--- src/rtl/gated_edge_counter.sv ---
// gated_edge_counter
// Counts the one-cycle pulses coming out of the edge identifier over a gate
// window of N clock cycles. Each finished window produces its count with a
// one-cycle valid strobe and an overflow flag. In continuous mode the next
// window opens on the same edge that closes the current one, so there is no
// dead time between windows.
module gated_edge_counter #(
  parameter int W_CNT  = 32,
  parameter int W_GATE = 32
) (
  input  logic              clk,
  input  logic              rst_n,
  input  logic              pls,
  input  logic [W_GATE-1:0] gate_len,
  input  logic              cont,
  input  logic              start,
  input  logic              stop,
  output logic [W_CNT-1:0]  cnt_out,
  output logic              cnt_vld,
  output logic              ovf,
  output logic              busy
);

  localparam logic [W_CNT-1:0]  CNT_ONE  = {{(W_CNT-1){1'b0}}, 1'b1};
  localparam logic [W_GATE-1:0] GATE_ONE = {{(W_GATE-1){1'b0}}, 1'b1};

  typedef enum logic [0:0] {
    IDLE  = 1'b0,
    COUNT = 1'b1
  } state_t;

  state_t state;
  state_t state_nxt;

  // Window-local state: running count, overflow bit, remaining samples and
  // the mode bit captured when the window opened.
  logic [W_CNT-1:0]  acc;
  logic [W_CNT-1:0]  acc_nxt;
  logic              win_ovf;
  logic              win_ovf_nxt;
  logic [W_GATE-1:0] timer;
  logic [W_GATE-1:0] timer_nxt;
  logic              cont_q;
  logic              cont_q_nxt;

  // Published result of the last completed window.
  logic [W_CNT-1:0]  cnt_out_nxt;
  logic              ovf_nxt;
  logic              cnt_vld_nxt;

  // Helper terms.
  logic              acc_full;
  logic [W_CNT-1:0]  acc_inc;
  logic              win_ovf_inc;
  logic              gate_nonzero;
  logic              start_ok;
  logic              last_sample;

  // The accumulator sticks at all-ones; a pulse that arrives while it is
  // already full is what marks the window as overflowed.
  assign acc_full     = &acc;
  assign acc_inc      = (pls && !acc_full) ? (acc + CNT_ONE) : acc;
  assign win_ovf_inc  = win_ovf | (pls & acc_full);
  assign gate_nonzero = (gate_len != '0);

  // Stop has priority over start, and a zero-length window is meaningless.
  assign start_ok     = start && !stop && gate_nonzero;

  // The timer holds the number of samples still to take, including the one
  // at this edge, so a value of 1 means this edge is the last sample.
  assign last_sample  = (timer == GATE_ONE);

  assign busy = (state == COUNT);

  // Next-state and datapath decode: everything holds unless a rule below
  // says otherwise; the valid strobe defaults low so it lasts one cycle.
  always_comb begin
    state_nxt   = state;
    acc_nxt     = acc;
    win_ovf_nxt = win_ovf;
    timer_nxt   = timer;
    cont_q_nxt  = cont_q;
    cnt_out_nxt = cnt_out;
    ovf_nxt     = ovf;
    cnt_vld_nxt = 1'b0;

    case (state)
      IDLE: begin
        if (start_ok) begin
          state_nxt   = COUNT;
          timer_nxt   = gate_len;
          cont_q_nxt  = cont;
          acc_nxt     = '0;
          win_ovf_nxt = 1'b0;
        end
      end

      COUNT: begin
        if (stop) begin
          // Abort: the partial count is dropped and the old result stays.
          state_nxt   = IDLE;
          acc_nxt     = '0;
          win_ovf_nxt = 1'b0;
          timer_nxt   = '0;
        end else if (last_sample) begin
          // The sample at this edge still belongs to the closing window.
          cnt_out_nxt = acc_inc;
          ovf_nxt     = win_ovf_inc;
          cnt_vld_nxt = 1'b1;
          acc_nxt     = '0;
          win_ovf_nxt = 1'b0;
          if (cont_q && gate_nonzero) begin
            // Reopen immediately so the very next edge is the first sample
            // of the new window.
            timer_nxt  = gate_len;
            cont_q_nxt = cont;
          end else begin
            state_nxt = IDLE;
            timer_nxt = '0;
          end
        end else begin
          acc_nxt     = acc_inc;
          win_ovf_nxt = win_ovf_inc;
          timer_nxt   = timer - GATE_ONE;
        end
      end

      default: begin
        state_nxt = IDLE;
      end
    endcase
  end

  // State register.
  always_ff @(posedge clk or negedge rst_n) begin
    if (!rst_n) begin
      state <= IDLE;
    end else begin
      state <= state_nxt;
    end
  end

  // Datapath and result registers; reset drops any open window silently.
  always_ff @(posedge clk or negedge rst_n) begin
    if (!rst_n) begin
      acc     <= '0;
      win_ovf <= 1'b0;
      timer   <= '0;
      cont_q  <= 1'b0;
      cnt_out <= '0;
      ovf     <= 1'b0;
      cnt_vld <= 1'b0;
    end else begin
      acc     <= acc_nxt;
      win_ovf <= win_ovf_nxt;
      timer   <= timer_nxt;
      cont_q  <= cont_q_nxt;
      cnt_out <= cnt_out_nxt;
      ovf     <= ovf_nxt;
      cnt_vld <= cnt_vld_nxt;
    end
  end

endmodule

--- config.mk ---
export PLATFORM = ihp-sg13g2
export DESIGN_NAME = gated_edge_counter
export DESIGN_NICKNAME = d
export VERILOG_FILES = /design/src/rtl/gated_edge_counter.sv
export SDC_FILE = /design/constraint.sdc
export NUM_CORES = 1
export LEC_CHECK = 0
export BUFFER_PORTS_ARGS = -buffer_cell sg13g2_buf_4
export CORE_MARGIN = 17
export CORE_UTILIZATION = 64
export DETAILED_ROUTE_END_ITERATION = 16
export PLACE_DENSITY = 0.94
export RECOVER_POWER = 50
export SLEW_MARGIN = 20
export SYNTH_ARGS = -nofsm -noshare
export SYNTH_HDL_FRONTEND = slang
export SYNTH_SLANG_ARGS = --single-unit
--- constraint.sdc ---
create_clock -name clk -period 2.27 [get_ports clk]
set_input_delay 0.454 -clock clk [delete_from_list [all_inputs] [get_ports clk]]
set_output_delay 0.454 -clock clk [all_outputs]
set_load 0.02 [all_outputs]
--- ihp-sg13g2_excerpts/config.mk ---
# From ihp-sg13g2/config.mk (excerpt)
# A value set with ?= is a default, which the design's own settings replace.
export DONT_USE_CELLS += \
sg13g2_lgcp_1 \
sg13g2_sighold \
sg13g2_slgcp_1 \
sg13g2_dfrbp_2
export IO_PLACER_V ?= Metal2
export IO_PLACER_H ?= Metal3
export MIN_ROUTING_LAYER    ?= Metal2
export MAX_ROUTING_LAYER    ?= Metal5
--- ihp-sg13g2_excerpts/tech.lef ---
# From ihp-sg13g2/lef/sg13g2_tech.lef (excerpt)
LAYER Metal2
  TYPE ROUTING ;
  DIRECTION VERTICAL ;
  PITCH 0.48 ;
  WIDTH 0.20 ;
END Metal2
LAYER Metal3
  TYPE ROUTING ;
  DIRECTION HORIZONTAL ;
  PITCH 0.42 ;
  WIDTH 0.20 ;
END Metal3
LAYER Metal4
  TYPE ROUTING ;
  DIRECTION VERTICAL ;
  PITCH 0.48 ;
  WIDTH 0.20 ;
END Metal4
LAYER Metal5
  TYPE ROUTING ;
  DIRECTION HORIZONTAL ;
  PITCH 0.42 ;
  WIDTH 0.20 ;
END Metal5
# From ihp-sg13g2/lef/sg13g2_stdcell.lef (excerpt)
SITE CoreSite
  CLASS CORE ;
  SIZE 0.48 BY 3.78 ;
END CoreSite
--- ihp-sg13g2_excerpts/setRC.tcl ---
# From ihp-sg13g2/setRC.tcl (excerpt)
# Resistance in kohm and capacitance in pF, per um of wire. Final timing uses extracted values instead.
set_layer_rc -layer Metal2 -resistance 2.53519E-03 -capacitance 1.69121E-04
set_layer_rc -layer Metal3 -resistance 1.54329E-03 -capacitance 1.82832E-04
set_layer_rc -layer Metal4 -resistance 6.31424E-04 -capacitance 1.66454E-04
set_layer_rc -layer Metal5 -resistance 6.84051E-04 -capacitance 8.57431E-05
set_wire_rc -signal -resistance 2.07259E-03 -capacitance 1.73072E-04
set_wire_rc -clock -resistance 2.48603E-03 -capacitance 1.44812E-04
--- ihp-sg13g2_excerpts/cells.lib ---
/* Parts of the Liberty data used for synthesis and timing (excerpt, values as in the source). It
   holds, for a selection of cell families, the type with the most instances after synthesis of run
   1. Some cells of the worst setup path after synthesis of run 1 are included. Some of that path's
   arcs have their delay table, with only the index points near the path's slews and loads. Of an
   arc's conditions, only those that set its delay on the path are kept. Other cells, attributes and
   tables are omitted. */
/* ihp-sg13g2/lib/sg13g2_stdcell_typ_1p20V_25C.lib */
library (sg13g2_stdcell_typ_1p20V_25C) {
  delay_model : table_lookup;
  capacitive_load_unit (1,pf);
  leakage_power_unit : "1pW";
  time_unit : "1ns";
  voltage_unit : "1V";
  input_threshold_pct_fall : 50;
  input_threshold_pct_rise : 50;
  nom_temperature : 25;
  nom_voltage : 1.2;
  output_threshold_pct_fall : 50;
  output_threshold_pct_rise : 50;
  slew_lower_threshold_pct_fall : 20;
  slew_lower_threshold_pct_rise : 20;
  slew_upper_threshold_pct_fall : 80;
  slew_upper_threshold_pct_rise : 80;
  operating_conditions (sg13g2_stdcell_typ_1p20V_25C) {
    process : 1;
    temperature : 25;
    voltage : 1.2;
  }
  lu_table_template (TIMING_DELAY_7x7ds1) {
    variable_1 : input_net_transition;
    variable_2 : total_output_net_capacitance;
  }
  cell (sg13g2_a21o_1) {
    area : 12.7008;
    pin (X) {
      direction : "output";
      function : "((A1*A2)+B1)";
      timing () {
        related_pin : "A2";
        timing_sense : positive_unate;
        timing_type : combinational;
        when : "!B1";
        cell_rise (TIMING_DELAY_7x7ds1) {
          index_1 ("0.0186, 0.0966");
          index_2 ("0.001, 0.0234");
          values ( \
            "0.0846909, 0.155278", \
            "0.117911, 0.188922" \
          );
        }
      }
    }
    pin (A1) {
      direction : "input";
      capacitance : 0.00271758;
      rise_capacitance : 0.00270998;
      fall_capacitance : 0.00272519;
    }
    pin (A2) {
      direction : "input";
      capacitance : 0.00280734;
      rise_capacitance : 0.00285139;
      fall_capacitance : 0.00276328;
    }
    pin (B1) {
      direction : "input";
      capacitance : 0.00263163;
      rise_capacitance : 0.00269596;
      fall_capacitance : 0.00256731;
    }
  }
  cell (sg13g2_and2_1) {
    area : 9.072;
    pin (X) {
      direction : "output";
      function : "(A*B)";
      timing () {
        related_pin : "B";
        timing_sense : positive_unate;
        timing_type : combinational;
        cell_rise (TIMING_DELAY_7x7ds1) {
          index_1 ("0.0186, 0.0966");
          index_2 ("0.001, 0.0234");
          values ( \
            "0.0708644, 0.139707", \
            "0.101782, 0.171414" \
          );
        }
      }
    }
    pin (A) {
      direction : "input";
      capacitance : 0.00254256;
      rise_capacitance : 0.00254437;
      fall_capacitance : 0.00254074;
    }
    pin (B) {
      direction : "input";
      capacitance : 0.00253612;
      rise_capacitance : 0.0025895;
      fall_capacitance : 0.00248274;
    }
  }
  cell (sg13g2_buf_8) {
    area : 23.5872;
    pin (X) {
      direction : "output";
      function : "A";
      timing () {
        related_pin : "A";
        timing_sense : positive_unate;
        timing_type : combinational;
        cell_rise (TIMING_DELAY_7x7ds1) {
          index_1 ("0.0186, 0.0966");
          index_2 ("0.001, 0.1872");
          values ( \
            "0.0558704, 0.128711", \
            "0.0936785, 0.167695" \
          );
        }
      }
    }
    pin (A) {
      direction : "input";
      capacitance : 0.00856578;
      rise_capacitance : 0.00870885;
      fall_capacitance : 0.00842272;
    }
  }
  cell (sg13g2_dfrbpq_1) {
    area : 48.9888;
    cell_leakage_power : 510.516;
    pin (Q) {
      direction : "output";
      function : "IQ";
    }
    pin (CLK) {
      direction : "input";
      capacitance : 0.00276968;
      rise_capacitance : 0.00296935;
      fall_capacitance : 0.00253673;
    }
    pin (D) {
      direction : "input";
      capacitance : 0.00141962;
      rise_capacitance : 0.00140953;
      fall_capacitance : 0.00142972;
    }
    pin (RESET_B) {
      direction : "input";
      capacitance : 0.00508666;
      rise_capacitance : 0.00509659;
      fall_capacitance : 0.00507838;
    }
    ff (IQ,IQN) {
      clear : "RESET_B'";
      clocked_on : "CLK";
      next_state : "D";
    }
  }
  cell (sg13g2_nand2_1) {
    area : 7.2576;
    cell_leakage_power : 81.2456;
    pin (Y) {
      direction : "output";
      function : "!(A*B)";
    }
    pin (A) {
      direction : "input";
      capacitance : 0.00288593;
      rise_capacitance : 0.00292764;
      fall_capacitance : 0.00284422;
    }
    pin (B) {
      direction : "input";
      capacitance : 0.00297812;
      rise_capacitance : 0.00309603;
      fall_capacitance : 0.0028602;
    }
  }
  cell (sg13g2_nand4_1) {
    area : 10.8864;
    pin (Y) {
      direction : "output";
      function : "!(A*B*C*D)";
      timing () {
        related_pin : "D";
        timing_sense : negative_unate;
        timing_type : combinational;
        cell_fall (TIMING_DELAY_7x7ds1) {
          index_1 ("0.0966, 0.174");
          index_2 ("0.001, 0.0234, 0.039");
          values ( \
            "0.108794, 0.289985, 0.412895", \
            "0.1265, 0.313436, 0.436884" \
          );
        }
      }
    }
    pin (A) {
      direction : "input";
      capacitance : 0.00287103;
      rise_capacitance : 0.00290247;
      fall_capacitance : 0.00283958;
    }
    pin (B) {
      direction : "input";
      capacitance : 0.00301034;
      rise_capacitance : 0.00310698;
      fall_capacitance : 0.00291369;
    }
    pin (C) {
      direction : "input";
      capacitance : 0.00302907;
      rise_capacitance : 0.00313842;
      fall_capacitance : 0.00291972;
    }
    pin (D) {
      direction : "input";
      capacitance : 0.00299934;
      rise_capacitance : 0.00312127;
      fall_capacitance : 0.00287742;
    }
  }
  cell (sg13g2_nor4_1) {
    area : 10.8864;
    pin (Y) {
      direction : "output";
      function : "!(A+B+C+D)";
      timing () {
        related_pin : "A";
        timing_sense : negative_unate;
        timing_type : combinational;
        cell_rise (TIMING_DELAY_7x7ds1) {
          index_1 ("0.0186, 0.0966");
          index_2 ("0.001, 0.0234");
          values ( \
            "0.11587, 0.382602", \
            "0.141161, 0.408673" \
          );
        }
      }
    }
    pin (A) {
      direction : "input";
      capacitance : 0.00298675;
      rise_capacitance : 0.0029524;
      fall_capacitance : 0.00302109;
    }
    pin (B) {
      direction : "input";
      capacitance : 0.003003;
      rise_capacitance : 0.00299387;
      fall_capacitance : 0.00301212;
    }
    pin (C) {
      direction : "input";
      capacitance : 0.00297233;
      rise_capacitance : 0.00298617;
      fall_capacitance : 0.00295848;
    }
    pin (D) {
      direction : "input";
      capacitance : 0.00283259;
      rise_capacitance : 0.00292446;
      fall_capacitance : 0.00274073;
    }
  }
  cell (sg13g2_o21ai_1) {
    area : 9.072;
    cell_leakage_power : 126.64;
    pin (Y) {
      direction : "output";
      function : "!((A1+A2)*B1)";
      timing () {
        related_pin : "A1";
        timing_sense : negative_unate;
        timing_type : combinational;
        cell_rise (TIMING_DELAY_7x7ds1) {
          index_1 ("0.0966, 0.174, 0.3294");
          index_2 ("0.001, 0.0234");
          values ( \
            "0.0953483, 0.256032", \
            "0.113884, 0.283765", \
            "0.14018, 0.334521" \
          );
        }
      }
    }
    pin (A1) {
      direction : "input";
      capacitance : 0.00337155;
      rise_capacitance : 0.00346418;
      fall_capacitance : 0.00327892;
    }
    pin (A2) {
      direction : "input";
      capacitance : 0.0033406;
      rise_capacitance : 0.00352754;
      fall_capacitance : 0.00315366;
    }
    pin (B1) {
      direction : "input";
      capacitance : 0.00320963;
      rise_capacitance : 0.00329962;
      fall_capacitance : 0.00311964;
    }
  }
}
* After elaboration in Yosys (flattened, before gate mapping)
Cells that the tools add are included.
** Word-level totals
- Logic and storage cells :: 56
- Output and inout port bits :: 35
- Input port bits :: 38
- Register bits after elaboration :: 101
** Operators by class
- Add/sub/neg operators :: 2
- Mux-type cells :: 27
- Reduce and logical (&&, ||, !) cells :: 10
- Bitwise logic cells :: 4
- Equality and inequality tests :: 5
** Operators with widths (number)
- $mux 32 :: 8
- $pmux 32 s2 :: 2
- $add 32x1->32 const B :: 1
- $eq 32x1->1 const B :: 1
- $reduce_and 32->1 :: 1
- $reduce_bool 32->1 :: 1
- $sub 32x1->32 const B :: 1
- $mux 1 :: 14
- $pmux 1 s2 :: 3
- $logic_and 1x1->1 :: 4
- $ne 2x1->1 const B :: 2
- $ne 2x2->1 const B :: 2
- $reduce_and 4->1 :: 1
- $reduce_and 3->1 :: 1
- $logic_not 1->1 :: 2
- $not 1->1 :: 2
- $and 1x1->1 :: 1
- $or 1x1->1 :: 1

* Longest topological paths before layout
Gate-level depths: netlist of run 1.
- Depth after elaboration :: 7
- Mapped depth :: 10
- Mapped depth without buffers :: 6

* Worst setup path before layout of run 1
No wires, ideal clock.
- Kind :: input -> register
- Start :: in gate_len[17]
- End :: reg acc[17]
- Data arrival time :: 1.502 ns
- Buffers on the path :: 3
- Cell stages on the path :: 9
- Path slack :: 0.651 ns
- Setup time :: 0.117 ns
- Required time :: 2.153 ns
- Cell sequence :: nor4_1 > nand4_1 > o21ai_1 > buf_2 > and2_1 > buf_8 > buf_8 > a21o_1 > a21o_1
** On the way
- Word-level cells in the longest chain between the ends :: 3
** Ends and longest elaborated chain
- start: declaration :: line 14 : input logic [W_GATE-1:0] gate_len,
- $reduce_bool 32->1 :: line 64 : assign gate_nonzero = (gate_len != '0);
- $logic_and 1x1->1 :: line 67 : assign start_ok = start && !stop && gate_nonzero;
- $ne 2x2->1 (no line)
- end signal: assignment :: line 154 : acc <= acc_nxt;
- end: declaration :: line 37 : logic [W_CNT-1:0] acc;
No other way between the ends.
A chain may end at the register's enable or synchronous reset.

* Worst setup path after layout of run 1
- Start :: reg timer[22]
- End :: reg timer[0]
** On the way
- Word-level cells in the longest chain between the ends :: 4
** Ends and longest elaborated chain
- start: declaration :: line 41 : logic [W_GATE-1:0] timer;
- start signal: assignment :: line 156 : timer <= timer_nxt;
- $eq 32x1->1 :: line 71 : assign last_sample = (timer == GATE_ONE);
- $mux 32 :: line 105 : end else if (last_sample) begin
- $mux 32 :: line 99 : if (stop) begin
- $pmux 32 s2 :: line 87 : case (state)
No other way between the ends.

* Cells and area after synthesis of run 1, for the excerpt's cell types
** Cells by type
- o21ai_1 :: number 109, area of all instances 988.8 um^2
- dfrbpq_1 :: number 101, area of all instances 4947.9 um^2
- nand2_1 :: number 67, area of all instances 486.3 um^2
- a21o_1 :: number 37, area of all instances 469.9 um^2
- and2_1 :: number 25, area of all instances 226.8 um^2
- nor4_1 :: number 20, area of all instances 217.7 um^2
- buf_8 :: number 16, area of all instances 377.4 um^2
- nand4_1 :: number 14, area of all instances 152.4 um^2
- types not in the excerpt (29) :: number 323, area of all instances 3530.2 um^2
- all cells :: number 712, area of all instances 11397.5 um^2

* Slew, load and delay along the worst setup path after synthesis of run 1
No wires, ideal clock.
** Launch
- Kind :: input -> register
- Arrival at the input port :: 0.4540 ns
** Arc by arc
- nor4_1 :: timing arc A->Y, transitions fall->rise, input transition 0.0000 ns, fanout 1, load capacitance 0.0031 pF, arc delay 0.1351 ns
- nand4_1 :: timing arc D->Y, transitions rise->fall, input transition 0.1148 ns, fanout 4, load capacitance 0.0129 pF, arc delay 0.2100 ns
- o21ai_1 :: timing arc A1->Y, transitions fall->rise, input transition 0.1826 ns, fanout 1, load capacitance 0.0027 pF, arc delay 0.1281 ns
- buf_2 :: timing arc A->X, transitions rise->rise, input transition 0.0882 ns, fanout 8, load capacitance 0.0338 pF, arc delay 0.1404 ns
- and2_1 :: timing arc B->X, transitions rise->rise, input transition 0.0800 ns, fanout 1, load capacitance 0.0087 pF, arc delay 0.1191 ns
- buf_8 :: timing arc A->X, transitions rise->rise, input transition 0.0513 ns, fanout 7, load capacitance 0.0429 pF, arc delay 0.0882 ns
- buf_8 :: timing arc A->X, transitions rise->rise, input transition 0.0360 ns, fanout 10, load capacitance 0.0270 pF, arc delay 0.0745 ns
- a21o_1 :: timing arc B1->X, transitions rise->rise, input transition 0.0277 ns, fanout 1, load capacitance 0.0028 pF, arc delay 0.0623 ns
- a21o_1 :: timing arc A2->X, transitions rise->rise, input transition 0.0291 ns, fanout 1, load capacitance 0.0014 pF, arc delay 0.0904 ns
** At the end point
- Data arrival time :: 1.5022 ns
- Required time :: 2.1532 ns
- Path slack :: 0.6510 ns

==> impl_metrics.env, run 1 <==
export IMPL_drt_total_wl_um=21900
export IMPL_synthesis_nets=750
export IMPL_worst_path_buf_inv=1
export IMPL_yosys_warnings=1
export IMPL_setup_tns_ns=0
export IMPL_min_delay_path_depth=2
export IMPL_violations="max-fanout violations"
export IMPL_endpoint_kind="flip-flop"
export IMPL_postCtsSetupBuffers=0
export IMPL_ys_seq_area_share_pct=43.4
export IMPL_nWellTaps=0
export IMPL_setup_viol=0
export IMPL_globalplace_congestion=0.539
export IMPL_post_cts_resized=0
export IMPL_slowest_delay_ns=0.36
export IMPL_drv_fanout=1
export IMPL_avgSynthCellArea_um2=16.0
export IMPL_worstRegToRegCells=7
export IMPL_cts_tree="built"
export IMPL_wire_per_inst_um=26.8
export IMPL_netlist_area_um2=11400
export IMPL_min_period_over_period_pct=85.2
export IMPL_drv_cap=0
export IMPL_dpl_hpwl_um=17200
export IMPL_antenna_found_initial=0
export IMPL_cp_top_family="simple AND/OR/NAND/NOR gates"
export IMPL_fin_crit_ns=1.93
export IMPL_synth_area_leaders="dfrbpq_1 43%, o21ai_1 8.7%, nand2_1 4.3%, a21o_1 4.1%, buf_8 3.3%"
export IMPL_rsz0062_at_grt="no"
export IMPL_outcome="complete, but fails checks"
export IMPL_ys_ff_latch=101
export IMPL_utilization_pct=72.5
export IMPL_path_max_fanout=8
export IMPL_worstHoldPathType="flip-flop to flip-flop"
export IMPL_post_synth_top_area_cell="dfrbpq_1"
export IMPL_clock_latency_ns=0.34
export IMPL_cp_required_ns=2.47
export IMPL_vias_per_cell=7.12
export IMPL_grt_start_max_net_pins=17
export IMPL_cp_arrival_ns=2.13
export IMPL_io_pins=73
export IMPL_grt_pass1_wl_um=35300
export IMPL_grt_overflow=0
export IMPL_route_detailed_drc=0
export IMPL_die_area_um2=28000
export IMPL_leakagePower_nw=378
export IMPL_grt_pass1_vias=5561
export IMPL_cts_sink_count=101
export IMPL_fill_cells=732
export IMPL_rr_endpoint="timer[0]$_DFFE_PN0P_"
export IMPL_cts_clk_slew_worst_paths_ns=0.04
export IMPL_clockBufferDepth=2
export IMPL_antenna_left=0
export IMPL_hold_viol=0
export IMPL_r2r_start="timer[22]$_DFFE_PN0P_"
export IMPL_start_util_pct=66.7
export IMPL_crit_path_top_delay_cell="or4_1"
export IMPL_crit_chain="nor4_2, nand3_1, or4_1, nor3_2, buf_1, a21oi_1, o21ai_1"
export IMPL_vdd_drop_max_mv=3.82
export IMPL_antenna_cells=0
export IMPL_fmax_mhz=517
export IMPL_critPathKind="flip-flop to flip-flop"
export IMPL_drt_pass1_iterations=5
export IMPL_final_cell_mix="109 x o21ai_1, 101 x dfrbpq_1, 86 x buf_1"
export IMPL_die_h_um=167
export IMPL_core_area_um2=17100
export IMPL_power_density_nw_per_um2=338
export IMPL_synth_cell_types=37
export IMPL_numCtsBuffers=17
export IMPL_final_nets=847
export IMPL_holdBufCountCts=0
export IMPL_tightest_slew_ns=0.426
export IMPL_h_tree_depth=4
export IMPL_io_buffers=72
export IMPL_num_rows=34
export IMPL_cp_start_kind="flip-flop"
export IMPL_skew_ns=0.0103
export IMPL_drt_iter0_markers=547
export IMPL_whs_ns=0.283
export IMPL_slew_viol_final=0
export IMPL_area_growth_pct=8.72
export IMPL_synth_top_cell_area_share_pct=43.4
export IMPL_grt_usage_pct=10.6
export IMPL_min_delay_start="cnt_out[18]$_DFFE_PN0P_"
export IMPL_drive_above_1_share_pct=11.1
export IMPL_final_common_cell="o21ai_1"
export IMPL_hold_end="cnt_out[18]$_DFFE_PN0P_"
export IMPL_vias=5826
export IMPL_synthCells=712
export IMPL_worst_slew_margin_rel_pct=83.0
export IMPL_r2r_setup_slack_ns=0.34
export IMPL_cts_root_buf="buf_4"
export IMPL_die_x_um=167
==> how the worst max path moves through the flow <==
| stage | start | to | slack, ns | cells past startpoint |
|---|---|---|---|---|
| final | timer[22]$_DFFE_PN0P_ | timer[0]$_DFFE_PN0P_ | 0.34 | 7 |
| after global routing | timer[21]$_DFFE_PN0P_ | timer[0]$_DFFE_PN0P_ | 0.26 | 7 |
| after CTS | timer[21]$_DFFE_PN0P_ | timer[0]$_DFFE_PN0P_ | 0.38 | 7 |
| after detailed placement | gate_len[5] | timer[1]$_DFFE_PN0P_ | 0.13 | 9 |
| after global placement | gate_len[17] | timer[1]$_DFFE_PN0P_ | 0.25 | 9 |
| after floorplan | gate_len[17] | acc[17]$_DFFE_PN0P_ | 0.65 | 9 |
==> state kept, by name (all words and copies together), names as in the netlist <==
name     flops
acc         32
busy         1
cnt_out     32
cnt_vld      1
cont_q       1
ovf          1
timer       32
win_ovf      1
==> cell usage after synthesis, drive strengths merged <==
library cell	n
buf	64
and4	9
or4	6
o21ai	109
and3	7
nor3	32
and2	25
a21oi	35
or3	3
nand3b	1
xnor2	26
nor4	29
mux2	13
nor2b	6
a22oi	16
nand4	14
nor2	25
inv	29
nand3	26
a21o	37
a221oi	5
or2	3
nand2	68
xor2	16
nand2b	7
dfrbpq	101
==> cells by family (layout without fill, tap and decap cells) <==
family | count (synthesis) | after routing | share of synthesized area, %
AO/OA/AOI/OAI | 202 | 202 | 17.8
XOR/XNOR | 42 | 42 | 5.35
buffers and inverters | 93 | 199 | 9.14
flip-flops | 101 | 101 | 43.4
multiplexers | 13 | 13 | 2.07
AND/OR/NAND/NOR | 261 | 261 | 22.2
==> power breakdown <==
group / internal [mW] / switching, mW / total (mW)
Clock: 0.547 / 0.441 / 0.988
Sequential: 2.58 / 0.104 / 2.68
Combinational: 0.209 / 0.312 / 0.522
==> area by class of cell <==
class / count / area, um2 / share of cell area [%]
inverter: 29 / 158 / 1.27
timing repair buffer: 142 / 1430 / 11.5
clock buffer: 17 / 392 / 3.16
multi-input combinational: 518 / 5410 / 43.6
clock inverter: 11 / 59.9 / 0.483
sequential: 101 / 4950 / 39.9
==> through the flow <==
stage,instances,total power [mW],cell area [um2],worst slack (ns)
after floorplan,712,3.06,11400,0.651
after global placement,790,3.17,12100,0.249
after detailed placement,790,3.21,12100,0.132
after CTS,818,4.19,12500,0.383
after global routing,818,4.33,12400,0.261
final,818,4.19,12400,0.336
==> tightest hold or removal path, stage by stage (launching register included) <==
cell      delay [ns]
dfrbpq_1        0.18
nand2_1         0.04
o21ai_1         0.04
==> layer usage <==
layer	wire length (um)	global-route usage [%]	vias to the layer above
Metal3	9460	15.3	344
Metal2	10800	28.0	2676
Metal5	18	0	-
Metal4	1630	0.567	4
Metal1	-	-	2802
No activity file was read; power rests on OpenSTA's default activity.
==> run 2: changes to the inputs <==
BUFFER_PORTS_ARGS = unset   (was -buffer_cell sg13g2_buf_4)
CORE_UTILIZATION = 68   (was 64)
DONT_BUFFER_PORTS = 1   (was unset)
PLACE_DENSITY = 0.93   (was 0.94)
==> run 2 against run 1 <==
Effect of this change: the flow still finishes with violations (max-fanout violations); clock skew fell by 0.0047 ns; maximum frequency is 1.1% higher; total power decreased by 1.7%; routed wire length down 1.3%; count of clock-buffer cells in the layout unchanged; sequential power hardly changed; worst hold slack got worse by 0.059 ns; largest cell class unchanged; highest routed layer unchanged.
==> impl_metrics.env, run 2 (synthesis gave the netlist of run 1 again) <==
export IMPL_cp_required_ns=2.48
export IMPL_holdBufCountCts=0
export IMPL_area_growth_pct=-0.287
export IMPL_power_density_nw_per_um2=362
export IMPL_skew_ns=0.00562
export IMPL_drv_cap=0
export IMPL_cp_top_family="simple AND/OR/NAND/NOR gates"
export IMPL_final_common_cell="o21ai_1"
export IMPL_dpl_hpwl_um=16300
export IMPL_slew_viol_final=0
export IMPL_vias_per_cell=7.58
export IMPL_die_area_um2=26700
export IMPL_io_buffers=0
export IMPL_largestRegisters="acc: 32 flops, cnt_out: 32 flops, timer: 32 flops"
export IMPL_globalplace_congestion=0.524
export IMPL_fin_crit_ns=1.91
export IMPL_nWellTaps=0
export IMPL_worst_slew_margin_rel_pct=82.8
export IMPL_grt_overflow=0
export IMPL_endpoint_kind="flip-flop"
export IMPL_clockBufferDepth=2
export IMPL_vdd_drop_max_mv=11.2
export IMPL_grt_start_max_net_pins=102
export IMPL_grt_pass1_wl_um=34900
export IMPL_critPathKind="flip-flop to flip-flop"
export IMPL_slowest_delay_ns=0.42
export IMPL_rsz0062_at_grt="no"
export IMPL_die_x_um=163
export IMPL_final_cell_mix="109 x o21ai_1, 101 x dfrbpq_1, 67 x nand2_1"
export IMPL_io_pins=73
export IMPL_r2r_start="timer[10]$_DFFE_PN0P_"
export IMPL_drive_above_1_share_pct=5.49
export IMPL_die_h_um=163
export IMPL_leakagePower_nw=362
export IMPL_fmax_mhz=523
export IMPL_utilization_pct=70.6
export IMPL_power_total_mw=4.12
export IMPL_cts_root_buf="buf_4"
export IMPL_crit_chain="nor4_2, nand4_1, buf_1, nor4_1, a21oi_1, o21ai_1, o21ai_1"
export IMPL_final_nets=758
export IMPL_grt_usage_pct=11.2
export IMPL_antenna_left=0
export IMPL_worstHoldPathType="input pin to asynchronous set/reset pin"
export IMPL_multi_input_area_um2=5410
export IMPL_drv_fanout=1
export IMPL_start_util_pct=70.8
export IMPL_seqCellArea_um2=4950
export IMPL_clock_latency_ns=0.34
export IMPL_min_period_over_period_pct=84.2
export IMPL_postCtsSetupBuffers=0
export IMPL_num_rows=33
export IMPL_path_max_fanout=8
export IMPL_route_detailed_drc=0
export IMPL_hold_viol=0
export IMPL_cts_sink_count=101
export IMPL_cts_clk_slew_worst_paths_ns=0.04
export IMPL_core_area_um2=16100
export IMPL_r2r_setup_slack_ns=0.36
export IMPL_path_common_cell="o21ai_1"
export IMPL_antenna_found_initial=0
export IMPL_worst_path_buf_inv=1
export IMPL_grt_pass1_vias=5320
export IMPL_whs_ns=0.223
export IMPL_cts_tree="built"
export IMPL_cp_start_kind="flip-flop"
export IMPL_violations="max-fanout violations"
export IMPL_vias=5523
export IMPL_outcome="complete, but fails checks"
export IMPL_worstSetupStartpoint="timer[10]$_DFFE_PN0P_"
export IMPL_numCtsBuffers=17
export IMPL_tightest_slew_ns=0.431
export IMPL_drt_iter0_markers=615
export IMPL_wire_per_inst_um=29.7
export IMPL_h_tree_depth=4
export IMPL_drt_total_wl_um=21600
export IMPL_setup_viol=0
export IMPL_post_cts_resized=0
export IMPL_fill_cells=709
export IMPL_worstRegToRegCells=7
export IMPL_cp_arrival_ns=2.13
export IMPL_antenna_cells=0
export IMPL_crit_path_top_delay_cell="nand4_1"
export IMPL_rr_endpoint="timer[19]$_DFFE_PN0P_"
export IMPL_setup_tns_ns=0
export IMPL_drt_pass1_iterations=4
[run 2: cell types whose count changed in the layout (fill, tap and decap cells not counted), sizes merged]
cell,previous run,this run
buf,159,70
[run 2: area by class of cell]
| class | count | share of cell area (%) |
|---|---|---|
| multi-input combinational | 518 | 47.6 |
| sequential | 101 | 43.5 |
| clock inverter | 11 | 0.527 |
| clock buffer | 17 | 3.45 |
| timing repair buffer | 53 | 3.51 |
| inverter | 29 | 1.39 |
[run 2: stage by stage]
step	instance area, um2	cells	worst slack [ns]
after global placement	10900	701	0.266
after detailed placement	10900	701	0.167
after floorplan	11400	712	0.651
final	11400	729	0.358
after global routing	11400	729	0.242
after CTS	11400	729	0.412
[run 2: power by group]
part           switching [mW]  internal [mW]  total [mW]
logic                   0.270          0.176       0.446
clock network           0.449          0.547       0.996
registers               0.101           2.58        2.68
total                   0.820           3.30        4.12
[run 2: worst max-delay path by stage]
stage / slack [ns] / endpoint / depth (start not counted)
after floorplan: 0.65 / acc[17]$_DFFE_PN0P_ / 9
after global placement: 0.27 / timer[1]$_DFFE_PN0P_ / 8
after detailed placement: 0.17 / timer[1]$_DFFE_PN0P_ / 8
after CTS: 0.41 / timer[19]$_DFFE_PN0P_ / 7
after global routing: 0.24 / timer[19]$_DFFE_PN0P_ / 7
final: 0.36 / timer[19]$_DFFE_PN0P_ / 7
[run 2: routing by layer]
layer | GRT usage [%] | wire length [um]
Metal2 | 29.3 | 10700
Metal5 | 0 | 41
Metal3 | 16.4 | 9330
Metal4 | 0.376 | 1610
==> run 3: changes to the inputs <==
CORE_UTILIZATION = 57   (was 68)
PLACE_DENSITY = 0.84   (was 0.93)
clock period = 1.6 ns   (was 2.27 ns; I/O delays follow)
==> run 3 against run 2 <==
Effect of this change: highest routed layer unchanged; worst setup slack got worse by 0.38 ns; the run ends with max-fanout violations, negative setup slack unresolved; critical path type unchanged; register-to-register slack got worse by 0.38 ns; final cell count increased by 10%.
==> impl_metrics.env, run 3 (synthesis gave the netlist of run 1 again) <==
export IMPL_worst_slew_margin_rel_pct=83.1
export IMPL_cts_tree="built"
export IMPL_violations="max-fanout violations, negative setup slack"
export IMPL_num_rows=36
export IMPL_fmax_mhz=618
export IMPL_io_pins=73
export IMPL_grt_pass1_vias=5456
export IMPL_drv_cap=0
export IMPL_fill_cells=887
export IMPL_critPathKind="flip-flop to flip-flop"
export IMPL_share_comb_of_total_power_pct=11.3
export IMPL_utilization_pct=65.4
export IMPL_design_area_um2=12600
export IMPL_rr_endpoint="timer[15]$_DFFE_PN0P_"
export IMPL_vias_per_cell=7.34
export IMPL_numCtsBuffers=17
export IMPL_antenna_left=0
export IMPL_holdBufCountCts=0
export IMPL_pwr_share_seq_pct=55.2
export IMPL_drt_pass1_iterations=6
export IMPL_r2r_setup_slack_ns=-0.02
export IMPL_path_max_fanout=4
export IMPL_r2r_start="timer[10]$_DFFE_PN0P_"
export IMPL_skew_ns=0.00827
export IMPL_drive_above_1_share_pct=11.6
export IMPL_clockBufferDepth=2
export IMPL_die_x_um=175
export IMPL_area_growth_pct=10.2
export IMPL_outcome="complete, but fails checks"
export IMPL_vdd_drop_max_mv=6.83
export IMPL_globalplace_congestion=0.564
export IMPL_dpl_hpwl_um=16700
export IMPL_die_area_um2=30800
export IMPL_largestRegisters="acc: 32 flops, cnt_out: 32 flops, timer: 32 flops"
export IMPL_clock_latency_ns=0.30
export IMPL_antenna_found_initial=0
export IMPL_leakagePower_nw=504
export IMPL_grt_pass1_wl_um=36100
export IMPL_rsz0062_at_grt="yes"
export IMPL_final_nets=831
export IMPL_grt_usage_pct=10.0
export IMPL_slew_viol_final=0
export IMPL_endpoint_kind="flip-flop"
export IMPL_power_density_nw_per_um2=547
export IMPL_cp_required_ns=1.78
export IMPL_io_buffers=0
export IMPL_route_detailed_drc=0
export IMPL_grt_overflow=0
export IMPL_cts_sink_count=101
export IMPL_vias=5886
export IMPL_tightest_slew_ns=0.424
export IMPL_dpl_cell_area_um2=11300
export IMPL_final_cell_mix="109 x o21ai_1, 94 x dfrbpq_1, 85 x buf_1"
export IMPL_fin_crit_ns=1.62
export IMPL_start_util_pct=59.4
export IMPL_cp_arrival_ns=1.79
export IMPL_p_int_mw=5.51
export IMPL_h_tree_depth=4
export IMPL_swShare_pct=19.9
export IMPL_min_period_over_period_pct=101
export IMPL_drt_total_wl_um=24000
export IMPL_worstRegToRegCells=9
export IMPL_die_h_um=175
export IMPL_cp_start_kind="flip-flop"
export IMPL_grt_start_max_net_pins=102
export IMPL_setup_ws_ns=-0.0190
export IMPL_drt_iter0_markers=583
export IMPL_antenna_cells=0
export IMPL_cts_clk_slew_worst_paths_ns=0.03
export IMPL_setup_viol=2
export IMPL_power_clock_fraction_pct=33.5
export IMPL_cts_root_buf="buf_8"
export IMPL_final_common_cell="o21ai_1"
export IMPL_core_area_um2=19200
export IMPL_hold_viol=0
export IMPL_wire_per_inst_um=29.9
export IMPL_worstHoldPathType="input pin to asynchronous set/reset pin"
export IMPL_nWellTaps=0
export IMPL_switchingPower_mw=1.37
export IMPL_drv_fanout=1
-- run 3: changes by cell type in the layout (fill, tap and decap cells not counted), moves of 8 or more --
| cell | change |
|---|---|
| buf_16 | +17 |
| buf_4 | +8 |
| buf_8 | -9 |
| buf_1 | +37 |
| buf_2 | +20 |
-- run 3: through the flow --
stage | setup TNS, ns | power (mW) | instances | setup slack (ns) | hold slack, ns
after CTS | 0 | 6.81 | 770 | 0.00229 | 0.128
after global routing | -2.69 | 7.07 | 802 | -0.0738 | 0.125
after floorplan | 0 | 4.34 | 712 | 0.115 | 0.269
after detailed placement | -3.18 | 4.51 | 737 | -0.133 | 0.296
after global placement | -0.442 | 4.46 | 737 | -0.0352 | 0.283
final | -0.0204 | 6.88 | 802 | -0.0190 | 0.130
-- run 3: layout make-up --
cell class              count  area [um2]  share of cell area, %
flip-flops and latches    101        4960                   39.5
multi-input cells         518        5470                   43.5
inverters                  29         158                   1.26
clock buffers              17         749                   5.96
clock inverters            11        59.9                  0.477
repair buffers            126        1170                   9.29
-- run 3: metal layers --
layer	track usage, %	wire length [um]
Metal5	0	35
Metal4	0.322	1750
Metal3	14.9	10300
Metal2	26.3	11900
-- run 3: power by group through the flow --
stage                     Sequential (mW)  Clock (mW)  Combinational [mW]
after global routing                 3.81        2.43               0.831
after CTS                            3.79        2.32               0.697
final                                3.80        2.30               0.776
after global placement               3.81           0               0.654
after floorplan                      3.77           0               0.564
after detailed placement             3.82           0               0.686
-- run 3: what timing repair did --
item / 4_1_cts / 5_1_grt
endpoints found under the hold margin: 0 / 0
setup buffers: 5 / 32
pin swaps: 1 / 24
resized for setup: 3 / 30
endpoints found under the setup margin: 10 / 78
-- run 3: worst max-delay path by stage --
stage	slack, ns	cells after the start	start	end
2_1_floorplan	0.12	9	gate_len[17]	acc[17]$_DFFE_PN0P_
3_3_place_gp	-0.04	7	gate_len[17]	acc[18]$_DFFE_PN0P_
3_5_place_dp	-0.13	7	gate_len[17]	acc[18]$_DFFE_PN0P_
4_1_cts	0.002	6	acc[17]$_DFFE_PN0P_	cnt_out[30]$_DFFE_PN0P_
5_1_grt	-0.07	8	timer[27]$_DFFE_PN0P_	acc[25]$_DFFE_PN0P_
6_report	-0.02	9	timer[10]$_DFFE_PN0P_	timer[15]$_DFFE_PN0P_
-- run 3: worst max-delay path, stage by stage (launching register included) --
cell,delay [ns]
dfrbpq_2,0.20
nor4_2,0.22
buf_1,0.13
nand4_1,0.15
buf_8,0.13
buf_16,0.07
or3_1,0.18
buf_1,0.08
a221oi_1,0.21
a21o_1,0.12
